### config.mk
export PLATFORM = ihp-sg13g2
export DESIGN_NAME = uart_digit_tx_flat
export DESIGN_NICKNAME = d
export VERILOG_FILES = /design/src/rtl/uart_digit_tx_if.sv /design/src/rtl/uart_digit_tx.sv /design/src/flat_wrapper.sv
export SDC_FILE = /design/constraint.sdc
export NUM_CORES = 1
export LEC_CHECK = 0
export BUFFER_PORTS_ARGS = -buffer_cell sg13g2_buf_2
export CAP_MARGIN = 20
export CORE_MARGIN = 17
export CORE_UTILIZATION = 52
export DETAILED_ROUTE_END_ITERATION = 10
export MAX_ROUTING_LAYER = Metal4
export PLACE_DENSITY = 0.71
export SLEW_MARGIN = 20
export SYNTH_ARGS = -nofsm -noshare
export SYNTH_HDL_FRONTEND = slang
export SYNTH_SLANG_ARGS = --single-unit
### constraint.sdc
create_clock -name clk -period 2.4 [get_ports clk]
set_input_delay 0.12 -clock clk [delete_from_list [all_inputs] [get_ports clk]]
set_output_delay 0.12 -clock clk [all_outputs]
set_load 0.02 [all_outputs]
### src/rtl/uart_digit_tx_if.sv
// Digit handshake and UART status bundle for uart_digit_tx.
// The master drives digits; the slave (the transmitter) returns ready, line and status.
interface uart_digit_tx_if;
  logic [3:0] digit_in;
  logic       digit_valid;
  logic       digit_ready;
  logic       uarttx;
  logic       busy;
  logic       overflow;

  modport master (
    output digit_in, digit_valid,
    input  digit_ready, uarttx, busy, overflow
  );

  modport slave (
    input  digit_in, digit_valid,
    output digit_ready, uarttx, busy, overflow
  );
endinterface

### src/rtl/uart_digit_tx.sv
// Buffers decimal digits in a small FIFO and sends each as ASCII on an 8N1 UART line,
// optionally followed by CR LF.
module uart_digit_tx #(
  parameter int unsigned BAUD_DIV    = 1250,
  parameter int unsigned FIFO_DEPTH  = 4,
  parameter bit          APPEND_CRLF = 1'b1
) (
  input  logic           clk,
  input  logic           resetn,
  uart_digit_tx_if.slave bus
);
  localparam int unsigned AW = $clog2(FIFO_DEPTH);
  localparam int unsigned BW = (BAUD_DIV > 1) ? $clog2(BAUD_DIV) : 1;

  typedef enum logic [1:0] {IDLE, START, DATA, STOP} state_e;
  typedef enum logic [1:0] {KIND_DIGIT, KIND_CR, KIND_LF} kind_e;

  state_e         state_q, state_d;
  kind_e          kind_q, kind_d;
  logic [BW-1:0]  baud_q, baud_d;
  logic [2:0]     bit_q, bit_d;
  logic [7:0]     shift_q, shift_d;
  logic           tx_q, tx_d;
  logic           ovf_q, ovf_d;
  logic           ready_q, ready_d;
  logic           busy_q, busy_d;
  logic [AW:0]    wr_q, wr_d, rd_q, rd_d, cnt_d;
  logic [3:0]     mem_q [FIFO_DEPTH];
  logic           push, pop, full, empty, bit_end;

  function automatic logic [7:0] to_ascii(input logic [3:0] v);
    return (v < 4'd10) ? (8'h30 + {4'h0, v}) : 8'h2D;
  endfunction

  assign full    = (wr_q[AW] != rd_q[AW]) && (wr_q[AW-1:0] == rd_q[AW-1:0]);
  assign empty   = (wr_q == rd_q);
  assign push    = bus.digit_valid && !full;
  assign bit_end = (baud_q == BW'(BAUD_DIV - 1));

  // Digit storage; contents are only meaningful between the pointers, so no reset
  always_ff @(posedge clk) begin
    if (push) mem_q[wr_q[AW-1:0]] <= bus.digit_in;
  end

  always_ff @(posedge clk or negedge resetn) begin
    if (!resetn) begin
      state_q <= IDLE;
      kind_q  <= KIND_DIGIT;
      baud_q  <= '0;
      bit_q   <= '0;
      shift_q <= '0;
      tx_q    <= 1'b1;
      ovf_q   <= 1'b0;
      ready_q <= 1'b1;
      busy_q  <= 1'b0;
      wr_q    <= '0;
      rd_q    <= '0;
    end else begin
      state_q <= state_d;
      kind_q  <= kind_d;
      baud_q  <= baud_d;
      bit_q   <= bit_d;
      shift_q <= shift_d;
      tx_q    <= tx_d;
      ovf_q   <= ovf_d;
      ready_q <= ready_d;
      busy_q  <= busy_d;
      wr_q    <= wr_d;
      rd_q    <= rd_d;
    end
  end

  // Frame sequencer: the line level is registered alongside the state it belongs to
  always_comb begin
    state_d = state_q;
    kind_d  = kind_q;
    bit_d   = bit_q;
    shift_d = shift_q;
    tx_d    = tx_q;
    pop     = 1'b0;
    baud_d  = (state_q == IDLE || bit_end) ? '0 : baud_q + BW'(1);

    case (state_q)
      IDLE: begin
        tx_d = 1'b1;
        if (!empty) begin
          pop     = 1'b1;
          shift_d = to_ascii(mem_q[rd_q[AW-1:0]]);
          kind_d  = KIND_DIGIT;
          tx_d    = 1'b0;
          state_d = START;
        end
      end
      START: begin
        if (bit_end) begin
          state_d = DATA;
          bit_d   = 3'd0;
          tx_d    = shift_q[0];
        end
      end
      DATA: begin
        if (bit_end) begin
          if (bit_q == 3'd7) begin
            state_d = STOP;
            tx_d    = 1'b1;
          end else begin
            bit_d   = bit_q + 3'd1;
            shift_d = {1'b0, shift_q[7:1]};
            tx_d    = shift_q[1];
          end
        end
      end
      STOP: begin
        if (bit_end) begin
          if (APPEND_CRLF && kind_q == KIND_DIGIT) begin
            shift_d = 8'h0D;
            kind_d  = KIND_CR;
            tx_d    = 1'b0;
            state_d = START;
          end else if (kind_q == KIND_CR) begin
            shift_d = 8'h0A;
            kind_d  = KIND_LF;
            tx_d    = 1'b0;
            state_d = START;
          end else begin
            tx_d    = 1'b1;
            state_d = IDLE;
          end
        end
      end
      default: begin
        tx_d    = 1'b1;
        state_d = IDLE;
      end
    endcase

    wr_d    = wr_q + (AW+1)'(push);
    rd_d    = rd_q + (AW+1)'(pop);
    cnt_d   = wr_d - rd_d;
    ready_d = (cnt_d != (AW+1)'(FIFO_DEPTH));
    busy_d  = (state_d != IDLE) || (cnt_d != '0);
    ovf_d   = ovf_q || (bus.digit_valid && full);
  end

  assign bus.uarttx      = tx_q;
  assign bus.digit_ready = ready_q;
  assign bus.busy        = busy_q;
  assign bus.overflow    = ovf_q;
endmodule
### src/flat_wrapper.sv
// flat-port wrapper written by rule: the top's interface ports become plain ports
module uart_digit_tx_flat 
#(
  parameter int unsigned BAUD_DIV    = 1250,
  parameter int unsigned FIFO_DEPTH  = 4,
  parameter bit          APPEND_CRLF = 1'b1
)
  (clk, resetn, bus_digit_in, bus_digit_valid, bus_digit_ready, bus_uarttx, bus_busy, bus_overflow);
  uart_digit_tx_if bus_i ();
  input  logic clk;
  input  logic resetn;
  input wire logic [$bits(bus_i.digit_in)-1:0] bus_digit_in;
  input wire logic [$bits(bus_i.digit_valid)-1:0] bus_digit_valid;
  output wire logic [$bits(bus_i.digit_ready)-1:0] bus_digit_ready;
  output wire logic [$bits(bus_i.uarttx)-1:0] bus_uarttx;
  output wire logic [$bits(bus_i.busy)-1:0] bus_busy;
  output wire logic [$bits(bus_i.overflow)-1:0] bus_overflow;
  assign bus_i.digit_in = bus_digit_in;
  assign bus_i.digit_valid = bus_digit_valid;
  assign bus_digit_ready = bus_i.digit_ready;
  assign bus_uarttx = bus_i.uarttx;
  assign bus_busy = bus_i.busy;
  assign bus_overflow = bus_i.overflow;
  uart_digit_tx #(.BAUD_DIV(BAUD_DIV), .FIFO_DEPTH(FIFO_DEPTH), .APPEND_CRLF(APPEND_CRLF)) u_core (.clk(clk), .resetn(resetn), .bus(bus_i));
endmodule
### ihp-sg13g2_excerpts/config.mk
# Excerpt of ihp-sg13g2/config.mk
# A value set with ?= is a default, which the design's own settings replace.
export DONT_USE_CELLS += \
sg13g2_lgcp_1 \
sg13g2_sighold \
sg13g2_slgcp_1 \
sg13g2_dfrbp_2
export MIN_ROUTING_LAYER    ?= Metal2
export MAX_ROUTING_LAYER    ?= Metal5
### ihp-sg13g2_excerpts/tech.lef
# Excerpt of ihp-sg13g2/lef/sg13g2_tech.lef
LAYER Metal1
  TYPE ROUTING ;
  DIRECTION HORIZONTAL ;
  PITCH 0.42 ;
  WIDTH 0.16 ;
END Metal1
LAYER Metal2
  TYPE ROUTING ;
  DIRECTION VERTICAL ;
  PITCH 0.48 ;
  WIDTH 0.20 ;
END Metal2
LAYER Metal3
  TYPE ROUTING ;
  DIRECTION HORIZONTAL ;
  PITCH 0.42 ;
  WIDTH 0.20 ;
END Metal3
LAYER Metal4
  TYPE ROUTING ;
  DIRECTION VERTICAL ;
  PITCH 0.48 ;
  WIDTH 0.20 ;
END Metal4
LAYER Metal5
  TYPE ROUTING ;
  DIRECTION HORIZONTAL ;
  PITCH 0.42 ;
  WIDTH 0.20 ;
END Metal5
# Excerpt of ihp-sg13g2/lef/sg13g2_stdcell.lef
SITE CoreSite
  CLASS CORE ;
  SIZE 0.48 BY 3.78 ;
END CoreSite
### ihp-sg13g2_excerpts/setRC.tcl
# Excerpt of ihp-sg13g2/setRC.tcl
# kohm/um and pF/um, for estimates until the routed wires are extracted.
set_layer_rc -layer Metal2 -resistance 2.53519E-03 -capacitance 1.69121E-04
set_layer_rc -layer Metal3 -resistance 1.54329E-03 -capacitance 1.82832E-04
set_layer_rc -layer Metal4 -resistance 6.31424E-04 -capacitance 1.66454E-04
set_layer_rc -layer Metal5 -resistance 6.84051E-04 -capacitance 8.57431E-05
set_wire_rc -signal -resistance 2.07259E-03 -capacitance 1.73072E-04
set_wire_rc -clock -resistance 2.48603E-03 -capacitance 1.44812E-04
### ihp-sg13g2_excerpts/cells.lib
/* Excerpt of the cell library that the flow read, with its values unchanged. It holds, for a
   selection of cell families, the type with the most total area after synthesis of run 1. Some
   cells of the worst setup path after synthesis of run 1 are included. Some of that path's arcs
   have their delay table, with only the index points near the path's slews and loads. Of an arc's
   conditions, only those that set its delay on the path are kept. The other tables are samples, cut
   to their first index points. Other cells, attributes and tables are omitted. */
/* ihp-sg13g2/lib/sg13g2_stdcell_typ_1p20V_25C.lib */
library (sg13g2_stdcell_typ_1p20V_25C) {
  delay_model : table_lookup;
  capacitive_load_unit (1,pf);
  leakage_power_unit : "1pW";
  time_unit : "1ns";
  voltage_unit : "1V";
  nom_temperature : 25;
  nom_voltage : 1.2;
  operating_conditions (sg13g2_stdcell_typ_1p20V_25C) {
    process : 1;
    temperature : 25;
    voltage : 1.2;
  }
  power_lut_template (POWER_7x7ds1) {
    variable_1 : input_transition_time;
    variable_2 : total_output_net_capacitance;
  }
  lu_table_template (TIMING_DELAY_7x7ds1) {
    variable_1 : input_net_transition;
    variable_2 : total_output_net_capacitance;
  }
  power_lut_template (passive_POWER_7x1ds1) {
    variable_1 : input_transition_time;
  }
  cell (sg13g2_buf_2) {
    area : 9.072;
    pin (X) {
      direction : "output";
      function : "A";
      timing () {
        related_pin : "A";
        timing_sense : positive_unate;
        timing_type : combinational;
        cell_rise (TIMING_DELAY_7x7ds1) {
          index_1 ("0.0186, 0.0966");
          index_2 ("0.001, 0.0468, 0.078");
          values ( \
            "0.0560683, 0.126202, 0.169967", \
            "0.0935084, 0.164723, 0.20844" \
          );
        }
      }
    }
    pin (A) {
      direction : "input";
      capacitance : 0.00261926;
    }
  }
  cell (sg13g2_dfrbpq_1) {
    area : 48.9888;
    cell_leakage_power : 510.516;
    pin (Q) {
      direction : "output";
      function : "IQ";
      timing () {
        related_pin : "CLK";
        timing_sense : non_unate;
        timing_type : rising_edge;
        cell_rise (TIMING_DELAY_7x7ds1) {
          index_1 ("0.0186, 0.0966, 0.174");
          index_2 ("0.001, 0.0234, 0.039");
          values ( \
            "0.156312, 0.221556, 0.264872", \
            "0.193883, 0.259702, 0.303134", \
            "0.219552, 0.28525, 0.328671" \
          );
        }
      }
    }
    pin (CLK) {
      direction : "input";
      capacitance : 0.00276968;
      internal_power () {
        rise_power (passive_POWER_7x1ds1) {
          index_1 ("0.0186, 0.0966, 0.174");
          values ( \
            "0.0110468, 0.0106605, 0.0106869" \
          );
        }
      }
    }
    pin (D) {
      direction : "input";
      capacitance : 0.00141962;
    }
    pin (RESET_B) {
      direction : "input";
      capacitance : 0.00508666;
    }
    ff (IQ,IQN) {
      clear : "RESET_B'";
      clocked_on : "CLK";
      next_state : "D";
    }
  }
  cell (sg13g2_mux2_1) {
    area : 18.144;
    cell_leakage_power : 246.339;
    pin (X) {
      direction : "output";
      function : "(!S*A0)+(S*A1)";
      timing () {
        related_pin : "S";
        timing_sense : negative_unate;
        timing_type : combinational;
        when : "(A0 * !A1)";
        cell_fall (TIMING_DELAY_7x7ds1) {
          index_1 ("0.0186, 0.0966");
          index_2 ("0.001, 0.0234, 0.039");
          values ( \
            "0.138607, 0.204684, 0.240811", \
            "0.171992, 0.237997, 0.274246" \
          );
        }
      }
      internal_power () {
        related_pin : "S";
        rise_power (POWER_7x7ds1) {
          index_1 ("0.0186, 0.0966");
          index_2 ("0.001, 0.0234");
          values ( \
            "0.00907677, 0.00945737", \
            "0.00898543, 0.00934673" \
          );
        }
      }
    }
    pin (A0) {
      direction : "input";
      capacitance : 0.00278055;
    }
    pin (A1) {
      direction : "input";
      capacitance : 0.00288461;
    }
    pin (S) {
      direction : "input";
      capacitance : 0.00505031;
    }
  }
  cell (sg13g2_nand2_2) {
    area : 10.8864;
    pin (Y) {
      direction : "output";
      function : "!(A*B)";
      timing () {
        related_pin : "B";
        timing_sense : negative_unate;
        timing_type : combinational;
        cell_fall (TIMING_DELAY_7x7ds1) {
          index_1 ("0.0186, 0.0966, 0.174, 0.3294");
          index_2 ("0.001, 0.0468, 0.078");
          values ( \
            "0.0335398, 0.133185, 0.199677", \
            "0.0573555, 0.170153, 0.237361", \
            "0.0707263, 0.201703, 0.271956", \
            "0.0874377, 0.253501, 0.332187" \
          );
        }
      }
    }
    pin (A) {
      direction : "input";
      capacitance : 0.00559162;
    }
    pin (B) {
      direction : "input";
      capacitance : 0.00571313;
    }
  }
  cell (sg13g2_nor2_1) {
    area : 7.2576;
    cell_leakage_power : 82.9235;
    pin (Y) {
      direction : "output";
      function : "!(A+B)";
    }
    pin (A) {
      direction : "input";
      capacitance : 0.00304068;
    }
    pin (B) {
      direction : "input";
      capacitance : 0.00291906;
    }
  }
  cell (sg13g2_o21ai_1) {
    area : 9.072;
    pin (Y) {
      direction : "output";
      function : "!((A1+A2)*B1)";
      timing () {
        related_pin : "B1";
        timing_sense : negative_unate;
        timing_type : combinational;
        when : "(!A1 * A2)";
        cell_rise (TIMING_DELAY_7x7ds1) {
          index_1 ("0.0186, 0.0966, 0.174");
          index_2 ("0.001, 0.0234");
          values ( \
            "0.0262113, 0.103863", \
            "0.049992, 0.147256", \
            "0.0625123, 0.18345" \
          );
        }
      }
    }
    pin (A1) {
      direction : "input";
      capacitance : 0.00337155;
    }
    pin (A2) {
      direction : "input";
      capacitance : 0.0033406;
    }
    pin (B1) {
      direction : "input";
      capacitance : 0.00320963;
    }
  }
  cell (sg13g2_xnor2_1) {
    area : 14.5152;
    cell_leakage_power : 194.767;
    pin (Y) {
      direction : "output";
      function : "!(A^B)";
    }
    pin (A) {
      direction : "input";
      capacitance : 0.00562179;
    }
    pin (B) {
      direction : "input";
      capacitance : 0.00508831;
    }
  }
  cell (sg13g2_xor2_1) {
    area : 14.5152;
    pin (X) {
      direction : "output";
      function : "(A^B)";
      timing () {
        related_pin : "A";
        timing_sense : positive_unate;
        timing_type : combinational;
        when : "!B";
        cell_rise (TIMING_DELAY_7x7ds1) {
          index_1 ("0.0186, 0.0966");
          index_2 ("0.001, 0.0234");
          values ( \
            "0.0718354, 0.20564", \
            "0.108702, 0.241829" \
          );
        }
      }
    }
    pin (A) {
      direction : "input";
      capacitance : 0.00574527;
    }
    pin (B) {
      direction : "input";
      capacitance : 0.00513561;
    }
  }
}
Cells and area after synthesis of run 1, for the excerpt's cell types:

Instances and area
* dfrbpq_1: count 50, area 2449.4 µm²
* mux2_1: count 24, area 435.5 µm²
* nor2_1: count 25, area 181.4 µm²
* xnor2_1: count 12, area 174.2 µm²
* o21ai_1: count 18, area 163.3 µm²
* xor2_1: count 9, area 130.6 µm²
* nand2_2: count 2, area 21.8 µm²
* buf_2: count 2, area 18.1 µm²
* types not in the excerpt (24): count 111, area 1195.6 µm²
* all cells: count 253, area 4770.0 µm²

Cell delays on the worst setup path before layout of run 1:

OpenSTA, ideal clock, no wires.

* path kind: flip-flop to flip-flop
* launch clock arrival: 0.0000 ns

Arcs
* dfrbpq_1: pins CLK to Q, edges rise to rise, input transition 0.0000 ns, fanout 1, output load 0.0173 pF, arc delay 0.1948 ns
* buf_16: pins A to X, edges rise to rise, input transition 0.0798 ns, fanout 8, output load 0.0380 pF, arc delay 0.0930 ns
* xor2_1: pins A to X, edges rise to rise, input transition 0.0262 ns, fanout 7, output load 0.0191 pF, arc delay 0.1833 ns
* nand3b_1: pins A_N to Y, edges rise to rise, input transition 0.1838 ns, fanout 5, output load 0.0183 pF, arc delay 0.1622 ns
* nand2_2: pins B to Y, edges rise to fall, input transition 0.1058 ns, fanout 4, output load 0.0120 pF, arc delay 0.0867 ns
* o21ai_1: pins B1 to Y, edges fall to rise, input transition 0.0771 ns, fanout 1, output load 0.0027 pF, arc delay 0.0509 ns
* buf_2: pins A to X, edges rise to rise, input transition 0.0703 ns, fanout 5, output load 0.0255 pF, arc delay 0.1188 ns
* mux2_1: pins S to X, edges rise to fall, input transition 0.0639 ns, fanout 1, output load 0.0014 pF, arc delay 0.1592 ns

* data arrival time: 1.0488 ns
* data required time: 2.2781 ns
* setup slack: 1.2293 ns

==> impl_metrics.csv, run 1 <==
group,metric,value,unit
synth,synthTopCellsByArea,"dfrbpq_1 (51%), mux2_1 (9.1%), nor2_1 (3.8%)",
timing,slew_viol_final,0,
place,gp_congestion,0.573,
drt,post_drt_wl_per_cell,21.7,µm
timing,tightest_slew,0.315,ns
clock_network,postCtsSetupRepairBufs,0,
clock_network,cts_hold_buf,0,
synth,synth_top_area_frac,0.514,
floorplanning,die_w,130,µm
floorplanning,pin_count,11,
finish,mostFrequentLayoutCell,"dfrbpq_1",
timing,period_share,0.633,
floorplanning,taps,0,
timing,period_minus_slack,1.52,ns
finish,nFillCells,462,
finish,nNetsFinal,297,
grt,grt_pass1_wl,10800,µm
drt,dr.pass1.iters,4,
timing,rsz0062_at_grt,"false",
place,port-buffer-count,10,
finish,syn_to_final_growth,6.05,%
clock_network,cts_resized,0,
synth,avgSynthCellArea,18.9,µm²
clock_network,h-tree-depth,3,
drt,dr_total_vias,1748,
timing,final_hold_viol_count,0,
grt,grt_max_degree,9,
grt,antenna_found_initial,0,
finish,diodes,0,
floorplanning,start_util,0.553,
synth,seq_area_frac_synth,0.514,
setup_path,cp.required,2.52,ns
synth,yosysTopAreaCell,"dfrbpq_1",
place,placed_area,4900,µm²
synth,synth-seq-cells,50,
clock_network,cts_buffers,9,
finish,post-route-util,0.587,
timing,drv_fanout,0,
floorplanning,dieHeight,130,µm
setup_path,critical_path_arrival,1.64,ns
floorplanning,coreArea,8620,µm²
setup_path,start_kind,"flop",
setup_path,crit_fanout,8,
power,ir_worst_vdd,0.00738,V
setup_path,endpoint_kind,"flop",
grt,grt_use_total,0.0786,
floorplanning,dieArea,16800,µm²
timing,fmax,658,MHz
clock_network,clk_pin_slew,0.05,ns
grt,grt_overflow,0,
synth,synth_cell_types,32,
drt,avgViaCountPerCell,5.95,
power,power_density,568,nW/µm²
finish,layout-drive-gt1-share,0.0850,
power,power_leakage,244,nW
synth,ys_warn_count,1,
drt,ant_nets,0,
clock_network,insertion_delay,0.24,ns
run,maxCapViolCount,0,
drt,drt_iter0_drc,80,
clock_network,cts_tree,"built",
setup_path,crit_type,"flop to flop",
finish,final_cell_mix,"dfrbpq_1 (50), nor2_1 (25), mux2_1 (24)",
grt,grt_pass1_vias,1875,
drt,drc_errors,0,
clock_network,cts_root_buf,"buf_4",
floorplanning,rows,24,
run_status,status,"completed",
timing,relSlewSlack,0.874,
timing,setup_viol,0,
place,dpl.hpwl,4870,µm
timing,finalClockSkew,0.00546,ns
min_path,hp-class,"input port to flop",
finish,final_cell_area,5060,µm²
clock_network,clockBufferDepth,2,
clock_network,cts_sinks,50,
synth,syn_inst,253,
timing,finalSetupTns,0,ns
drt,wirelength,6380,µm
synth,syn_area,4770,µm²
==> path summary, 6_finish.rpt <==
kind	depth (start not counted)	slack, ns	to	startpoint
setup / recovery	6	0.88	u_core.shift_q[4]$_DFFE_PN0P_	u_core.rd_q[0]$_DFF_PN0_
setup reg to reg	6	0.88	u_core.shift_q[4]$_DFFE_PN0P_	u_core.rd_q[0]$_DFF_PN0_
min in group asynchronous	1	0.12	u_core.bus.overflow$_DFF_PN0_	resetn
hold reg to reg	2	0.29	u_core.bus.overflow$_DFF_PN0_	u_core.bus.overflow$_DFF_PN0_
max in group asynchronous	3	1.79	u_core.bit_q[2]$_DFFE_PN0P_	resetn
hold / removal	2	0.09	u_core.mem_q[2][3]$_DFFE_PP_	bus_digit_in[3]
==> metal layers <==
layer / wire length, µm / share of wire / global-route usage
Metal2: 3390 / 0.53 / 0.140
Metal3: 2930 / 0.46 / 0.0904
Metal4: 63 / 0.0099 / 0.000826
Metal5: 0 / 0 / -
==> through the flow <==
step / power [mW] / hold slack (ns) / setup WS, ns / instances
6_report: 2.87 / 0.0881 / 0.881 / 294
5_1_grt: 3.04 / 0.0692 / 0.758 / 294
4_1_cts: 2.90 / 0.0801 / 0.874 / 294
3_5_place_dp: 2.57 / 0.277 / 0.896 / 279
3_3_place_gp: 2.55 / 0.273 / 0.916 / 279
2_1_floorplan: 2.45 / 0.217 / 1.23 / 268
==> cells in the mapped netlist <==
master	n
and2_1	6
a21oi_1	10
nand2_2	2
nand2b_2	1
buf_8	2
buf_2	2
dfrbpq_1	50
buf_16	1
o21ai_1	18
or2_1	1
nand3b_1	2
a22oi_1	2
tiehi	1
nor4_1	2
xor2_1	9
nor3_2	1
a21o_1	4
nand2_1	20
nand2b_1	3
nor2_1	25
inv_1	16
or3_1	2
mux4_1	4
a221oi_1	5
nand4_1	3
xnor2_1	12
nor4_2	2
buf_4	1
mux2_1	24
buf_1	5
nand3_1	15
nor3_1	2
==> cell families (layout without fill, tap and decap cells) <==
kind of cell / after synthesis / in the layout / synth area share
other: 1 / 16 / 0.00152
AO/OA/AOI/OAI: 39 / 39 / 0.0837
buffers and inverters: 27 / 53 / 0.0521
AND/OR/NAND/NOR: 87 / 87 / 0.162
XOR/XNOR: 21 / 21 / 0.0639
multiplexers: 28 / 28 / 0.123
flip-flops: 50 / 50 / 0.514
==> critical path, cell delays in order, from the launching register on <==
cell and delay [ns]:
dfrbpq_1 0.33, buf_1 0.21, xnor2_1 0.14, nand3b_1 0.24
nand2_2 0.12, o21ai_1 0.19, mux2_1 0.18
==> report_power, final <==
group | switching (mW) | internal (mW)
sequential | 0.160 | 1.53
combinational | 0.399 | 0.464
clock | 0.180 | 0.146
total | 0.738 | 2.14
==> state kept, by name, indices dropped and copies added (netlist names) <==
| register | flops |
|---|---|
| u_core.mem_q | 16 |
| u_core.wr_q | 3 |
| u_core.kind_q | 2 |
| u_core.shift_q | 6 |
| u_core.rd_q | 3 |
| u_core.bus.busy | 1 |
| u_core.bus.overflow | 1 |
| u_core.bus.digit_ready | 1 |
| u_core.bit_q | 3 |
| u_core.state_q | 2 |
| u_core.bus.uarttx | 1 |
| u_core.baud_q | 11 |
==> area by class of cell <==
| type | instances | area (µm²) | area share |
|---|---|---|---|
| Inverter | 16 | 87.1 | 0.0172 |
| Timing Repair Buffer | 22 | 178 | 0.0352 |
| Multi-Input combinational cell | 175 | 2060 | 0.408 |
| Tie cell | 16 | 116 | 0.0230 |
| Clock inverter | 6 | 32.7 | 0.00646 |
| Sequential cell | 50 | 2450 | 0.484 |
| Clock buffer | 9 | 131 | 0.0258 |
Note: power is estimated with default switching activity, not from simulation.
==> inputs of run 2 (changes only) <==
Settings changed: PLACE_DENSITY 0.71 to 0.74.
Clock period 2.4 ns to 1.2 ns, I/O delays scaled along.
==> run 2 against run 1 <==
Worst setup slack lost 0.81 ns. Worst hold slack lost 0.057 ns. Clock power grew 100%. First-iteration DRC count grew 80%. Critical path type unchanged. Largest cell class unchanged. Fmax grew 35%. Sequential share of layout area shrank 2.1 points. Global-route usage grew 0.54 points. Count of clock-buffer cells in the layout is the same. Utilization grew 2.8 points. Combinational power grew 130%. Wire length grew 11%. Sequential power grew 96%.
==> impl_metrics.csv, run 2 (synthesis gave the netlist of run 1 again) <==
group,metric,value,unit
floorplanning,coreArea,8620,µm²
clock_network,h-tree-depth,3,
setup_path,crit_buf_inv,2,
grt,antenna_found_initial,0,
timing,finalClockSkew,0.00214,ns
timing,slew_viol_final,0,
setup_path,cp_cell_sequence,"nand2b_1 > nor4_2 > buf_2 > and2_2 > buf_1 > nand3_1 > a21o_1",
floorplanning,dieHeight,130,µm
floorplanning,start_util,0.553,
finish,mostFrequentLayoutCell,"dfrbpq_1",
finish,nFillCells,457,
timing,drv_fanout,0,
place,port-buffer-count,10,
drt,dr.pass1.iters,4,
place,dpl.hpwl,5370,µm
drt,ant_nets,0,
min_path,hp-class,"input port to flop",
timing,period_share,0.941,
grt,grt_use_total,0.0839,
timing,tightest_slew,0.225,ns
timing,relSlewSlack,0.910,
finish,diodes,0,
power,power.share.switching,0.259,
finish,layout-drive-gt1-share,0.121,
power,combinationalPowerShare,0.330,
drt,wl_metal2,3630,µm
power,power,5.92,mW
floorplanning,taps,0,
setup_path,critical_path_arrival,1.26,ns
drt,avgViaCountPerCell,6.01,
power,switching_power,1.53,mW
clock_network,cts_buffers,9,
timing,finalSetupTns,0,ns
timing,rsz0062_at_grt,"true",
drt,wirelength,7050,µm
clock_network,clk_pin_slew,0.05,ns
setup_path,cp.required,1.33,ns
power,ir_worst_vdd,0.0204,V
clock_network,cts_tree,"built",
power,pwr-share-seq,0.560,
drt,dr_total_vias,1935,
floorplanning,rows,24,
timing,setup_viol,0,
drt,drt_iter0_drc,144,
finish,final_cell_mix,"dfrbpq_1 (47), buf_1 (32), nor2_1 (25)",
setup_path,crit_fanout,4,
finish,nNetsFinal,325,
run,maxCapViolCount,0,
clock_network,cts_sinks,50,
drt,drc_errors,0,
clock_network,cts_root_buf,"buf_4",
floorplanning,pin_count,11,
power,clkPwrFrac,0.110,
finish,post-route-util,0.615,
clock_network,clockBufferDepth,2,
grt,grt_pass1_vias,2003,
finish,largest_reg_flops,16,
power,power_density,1120,nW/µm²
grt,grt_overflow,0,
floorplanning,dieArea,16800,µm²
setup_path,cp_slowest_cell,"dfrbpq_2",
drt,wl_metal4,277,µm
grt,grt_pass1_wl,11600,µm
drt,routed.top_layer,"Metal4",
grt,grt_max_degree,9,
run_status,status,"completed",
floorplanning,die_w,130,µm
timing,period_minus_slack,1.13,ns
setup_path,critPathMaxStageDelay,0.20,ns
power,p_int,4.38,mW
drt,metal3_length,3140,µm
clock_network,insertion_delay,0.24,ns
setup_path,start_kind,"flop",
setup_path,crit_type,"flop to flop",
place,gp_congestion,0.562,
timing,fmax,886,MHz
setup_path,critPathTopFamily,"simple AND/OR/NAND/NOR gates",
power,power_leakage,231,nW
setup_path,endpoint_kind,"flop",
finish,syn_to_final_growth,11.2,%
timing,final_hold_viol_count,0,
drt,post_drt_wl_per_cell,21.9,µm
==> run 2: changes by cell type in the layout (fill, tap and decap cells not counted) <==
cell	delta
buf_2	+7
dfrbpq_1	-3
nor4_1	-1
dfrbpq_2	+3
buf_1	+20
and2_2	+1
buf_4	+1
nand2_2	+1
nand2_1	-1
and2_1	-1
nor4_2	+1
==> run 2: path summary, 6_finish.rpt <==
| check | slack [ns] | to | cells past startpoint | from |
|---|---|---|---|---|
| min in group asynchronous | 0.08 | u_core.state_q[0]$_DFF_PN0_ | 1 | resetn |
| setup reg to reg | 0.07 | u_core.shift_q[5]$_DFFE_PN0P_ | 7 | u_core.baud_q[2]$_DFF_PN0_ |
| hold reg to reg | 0.29 | u_core.bus.overflow$_DFF_PN0_ | 2 | u_core.bus.overflow$_DFF_PN0_ |
| hold / removal | 0.03 | u_core.mem_q[3][2]$_DFFE_PP_ | 2 | bus_digit_in[2] |
| max in group asynchronous | 0.83 | u_core.bus.uarttx$_DFFE_PN1P_ | 2 | resetn |
| setup / recovery | 0.07 | u_core.shift_q[5]$_DFFE_PN0P_ | 7 | u_core.baud_q[2]$_DFF_PN0_ |
==> run 2: per-stage QoR <==
stage	setup slack, ns	instances	hold WS [ns]	cell area (µm²)
after global routing	-0.0339	322	0.00368	5300
after global placement	0.0635	303	0.272	5080
after floorplan	0.0293	268	0.157	4880
after CTS	0.000643	318	0.0211	5250
after detailed placement	-0.0170	303	0.277	5080
final	0.0707	322	0.0308	5300
==> run 2: area by class of cell <==
class,count,area (µm²),area share
clock inverters,6,32.7,0.00616
inverters,16,87.1,0.0164
tie cells,16,116,0.0219
multi-input cells,175,2080,0.392
repair buffers,50,401,0.0756
clock buffers,9,131,0.0246
flip-flops and latches,50,2450,0.463
==> run 2: power groups by stage <==
stage / logic (mW) / registers, mW / clock network (mW)
2_1_floorplan: 1.63 / 3.28 / 0
3_3_place_gp: 1.89 / 3.33 / 0
3_5_place_dp: 1.92 / 3.34 / 0
4_1_cts: 1.94 / 3.31 / 0.678
5_1_grt: 2.17 / 3.36 / 0.724
6_report: 1.95 / 3.31 / 0.652
==> run 2: what timing repair did <==
item,in CTS,in global routing
hold buffers,0,0
gates resized for setup,2,9
pin swaps,0,6
setup buffers,0,4
endpoints found under the setup margin,1,21
==> run 2: metal layers <==
metal   up-vias  GRT usage
Metal3       47     0.0944
Metal4        0    0.00303
Metal5        -          -
Metal1     1029          -
Metal2      859      0.151
==> inputs of run 3 (changes only) <==
Settings changed: CTS_CLUSTER_SIZE set to 7, HOLD_SLACK_MARGIN set to 0.12.
==> run 3 against run 2 <==
Cell count is 1.9% higher. Largest cell class unchanged. Die area unchanged. Wire length is 2.9% higher. Highest routed layer unchanged. Clock skew is 0.0011 ns higher. Critical endpoint unchanged.
==> impl_metrics.csv, run 3 (synthesis gave the netlist of run 1 again) <==
group,metric,value,unit
floorplanning,dieHeight,130,µm
timing,final_hold_viol_count,0,
drt,post_drt_wl_per_cell,22.1,µm
clock_network,cts_sinks,50,
clock_network,insertion_delay,0.24,ns
clock_network,cts_tree,"built",
clock_network,clk_pin_slew,0.05,ns
floorplanning,start_util,0.553,
finish,mostFrequentLayoutCell,"dfrbpq_1",
finish,layout-drive-gt1-share,0.122,
power,p_int,4.40,mW
drt,ant_nets,0,
floorplanning,die_w,130,µm
run,maxCapViolCount,0,
grt,grt_pass1_wl,11900,µm
timing,fin_hold_ws,0.285,ns
timing,tightest_slew,0.222,ns
floorplanning,pin_count,11,
drt,drc_errors,0,
finish,largest_reg_flops,16,
timing,setup_viol,0,
place,port-buffer-count,10,
timing,rsz0062_at_grt,"true",
min_path,hold_path_depth,2,
grt,grt_overflow,0,
drt,dr.pass1.iters,4,
finish,diodes,0,
place,dpl.hpwl,5370,µm
setup_path,critical_path_arrival,1.26,ns
finish,final_cell_mix,"dfrbpq_1 (47), buf_1 (32), nor2_1 (25)",
min_path,hp-class,"flop to flop",
power,ir_worst_vdd,0.0133,V
grt,grt_pass1_vias,2019,
drt,avgViaCountPerCell,6.02,
timing,period_share,0.944,
setup_path,ff2ff_path_depth,7,
setup_path,cp.required,1.33,ns
grt,grt_use_total,0.0866,
finish,nNetsFinal,331,
finish,final_cell_area,5400,µm²
power,combinationalPowerShare,0.333,
timing,finalClockSkew,0.00324,ns
floorplanning,dieArea,16800,µm²
timing,drv_fanout,0,
power,power_leakage,229,nW
drt,dr_total_vias,1974,
place,gp_congestion,0.562,
floorplanning,coreArea,8620,µm²
setup_path,endpoint_kind,"flop",
clock_network,clockBufferDepth,2,
finish,nFillCells,444,
setup_path,ff2ff_setup_slack,0.07,ns
grt,grt_max_degree,9,
clock_network,cts_buffers,9,
drt,wirelength,7260,µm
finish,syn_to_final_growth,13.3,%
setup_path,start_kind,"flop",
clock_network,cts_root_buf,"buf_4",
timing,relSlewSlack,0.912,
power,switching_power,1.55,mW
setup_path,crit_type,"flop to flop",
timing,fmax,882,MHz
setup_path,crit_fanout,4,
power,power.share.switching,0.260,
timing,period_minus_slack,1.13,ns
place,placed_area,5080,µm²
floorplanning,rows,24,
grt,antenna_found_initial,0,
clock_network,h-tree-depth,3,
drt,drt_iter0_drc,161,
timing,slew_viol_final,0,
power,power_density,1100,nW/µm²
power,pwr-share-seq,0.558,
floorplanning,taps,0,
run_status,status,"completed",
power,clkPwrFrac,0.110,
run 3: metal layers:
layer,GRT usage,part of all wire,vias up,routed length (µm)
Metal3,0.0958,0.44,45,3160
Metal4,0.00303,0.039,0,280
Metal1,-,-,1042,-
Metal2,0.158,0.53,887,3820
Metal5,-,0,-,0
run 3: worst paths after layout:
check,start,end
max in group asynchronous,resetn,u_core.bus.uarttx$_DFFE_PN1P_
worst min register to register,u_core.bus.overflow$_DFF_PN0_,u_core.bus.overflow$_DFF_PN0_
min in group asynchronous,resetn,u_core.state_q[0]$_DFF_PN0_
worst max-delay path,u_core.baud_q[2]$_DFF_PN0_,u_core.shift_q[5]$_DFFE_PN0P_
worst max register to register,u_core.baud_q[2]$_DFF_PN0_,u_core.shift_q[5]$_DFFE_PN0P_
worst min-delay path,u_core.bus.overflow$_DFF_PN0_,u_core.bus.overflow$_DFF_PN0_
run 3: critical path, cell delays in order, from the launching register on:
cell	delay, ns
dfrbpq_2	0.20
nand2b_1	0.10
nor4_2	0.16
buf_2	0.13
and2_2	0.12
buf_1	0.09
nand3_1	0.09
a21o_1	0.13
run 3: power by group through the flow:
stage          Clock [mW]  Combinational [mW]  Sequential [mW]
3_3_place_gp            0                1.89             3.33
4_1_cts             0.678                1.95             3.31
2_1_floorplan           0                1.63             3.28
6_report            0.651                1.98             3.31
3_5_place_dp            0                1.92             3.34
5_1_grt             0.723                2.19             3.36
run 3: repair_timing:
item	4_1_cts	5_1_grt
cloned	0	0
resized for setup	2	10
hold buffers	6	0
hold endpoints to repair	24	0
setup buffers	0	4
pin swaps	0	6
setup endpoints to repair	1	25
run 3: layout make-up:
| class | count | area, µm² | share of cell area |
|---|---|---|---|
| sequential | 50 | 2450 | 0.454 |
| clock inverter | 6 | 32.7 | 0.00604 |
| timing repair buffer | 56 | 499 | 0.0923 |
| inverter | 16 | 87.1 | 0.0161 |
| multi-input combinational | 175 | 2080 | 0.385 |
| tie | 16 | 116 | 0.0215 |
| clock buffer | 9 | 131 | 0.0242 |
run 3: through the flow:
step                worst slack [ns]  total power, mW   util  instances  setup TNS [ns]
floorplan                     0.0293             4.90      -        268               0
global placement              0.0635             5.22  0.589        303               0
detailed placement           -0.0170             5.26  0.589        303         -0.0170
CTS                         0.000643             5.94  0.620        324               0
global route                 -0.0338             6.28  0.627        328          -0.100
finish                        0.0667             5.94  0.627        328               0
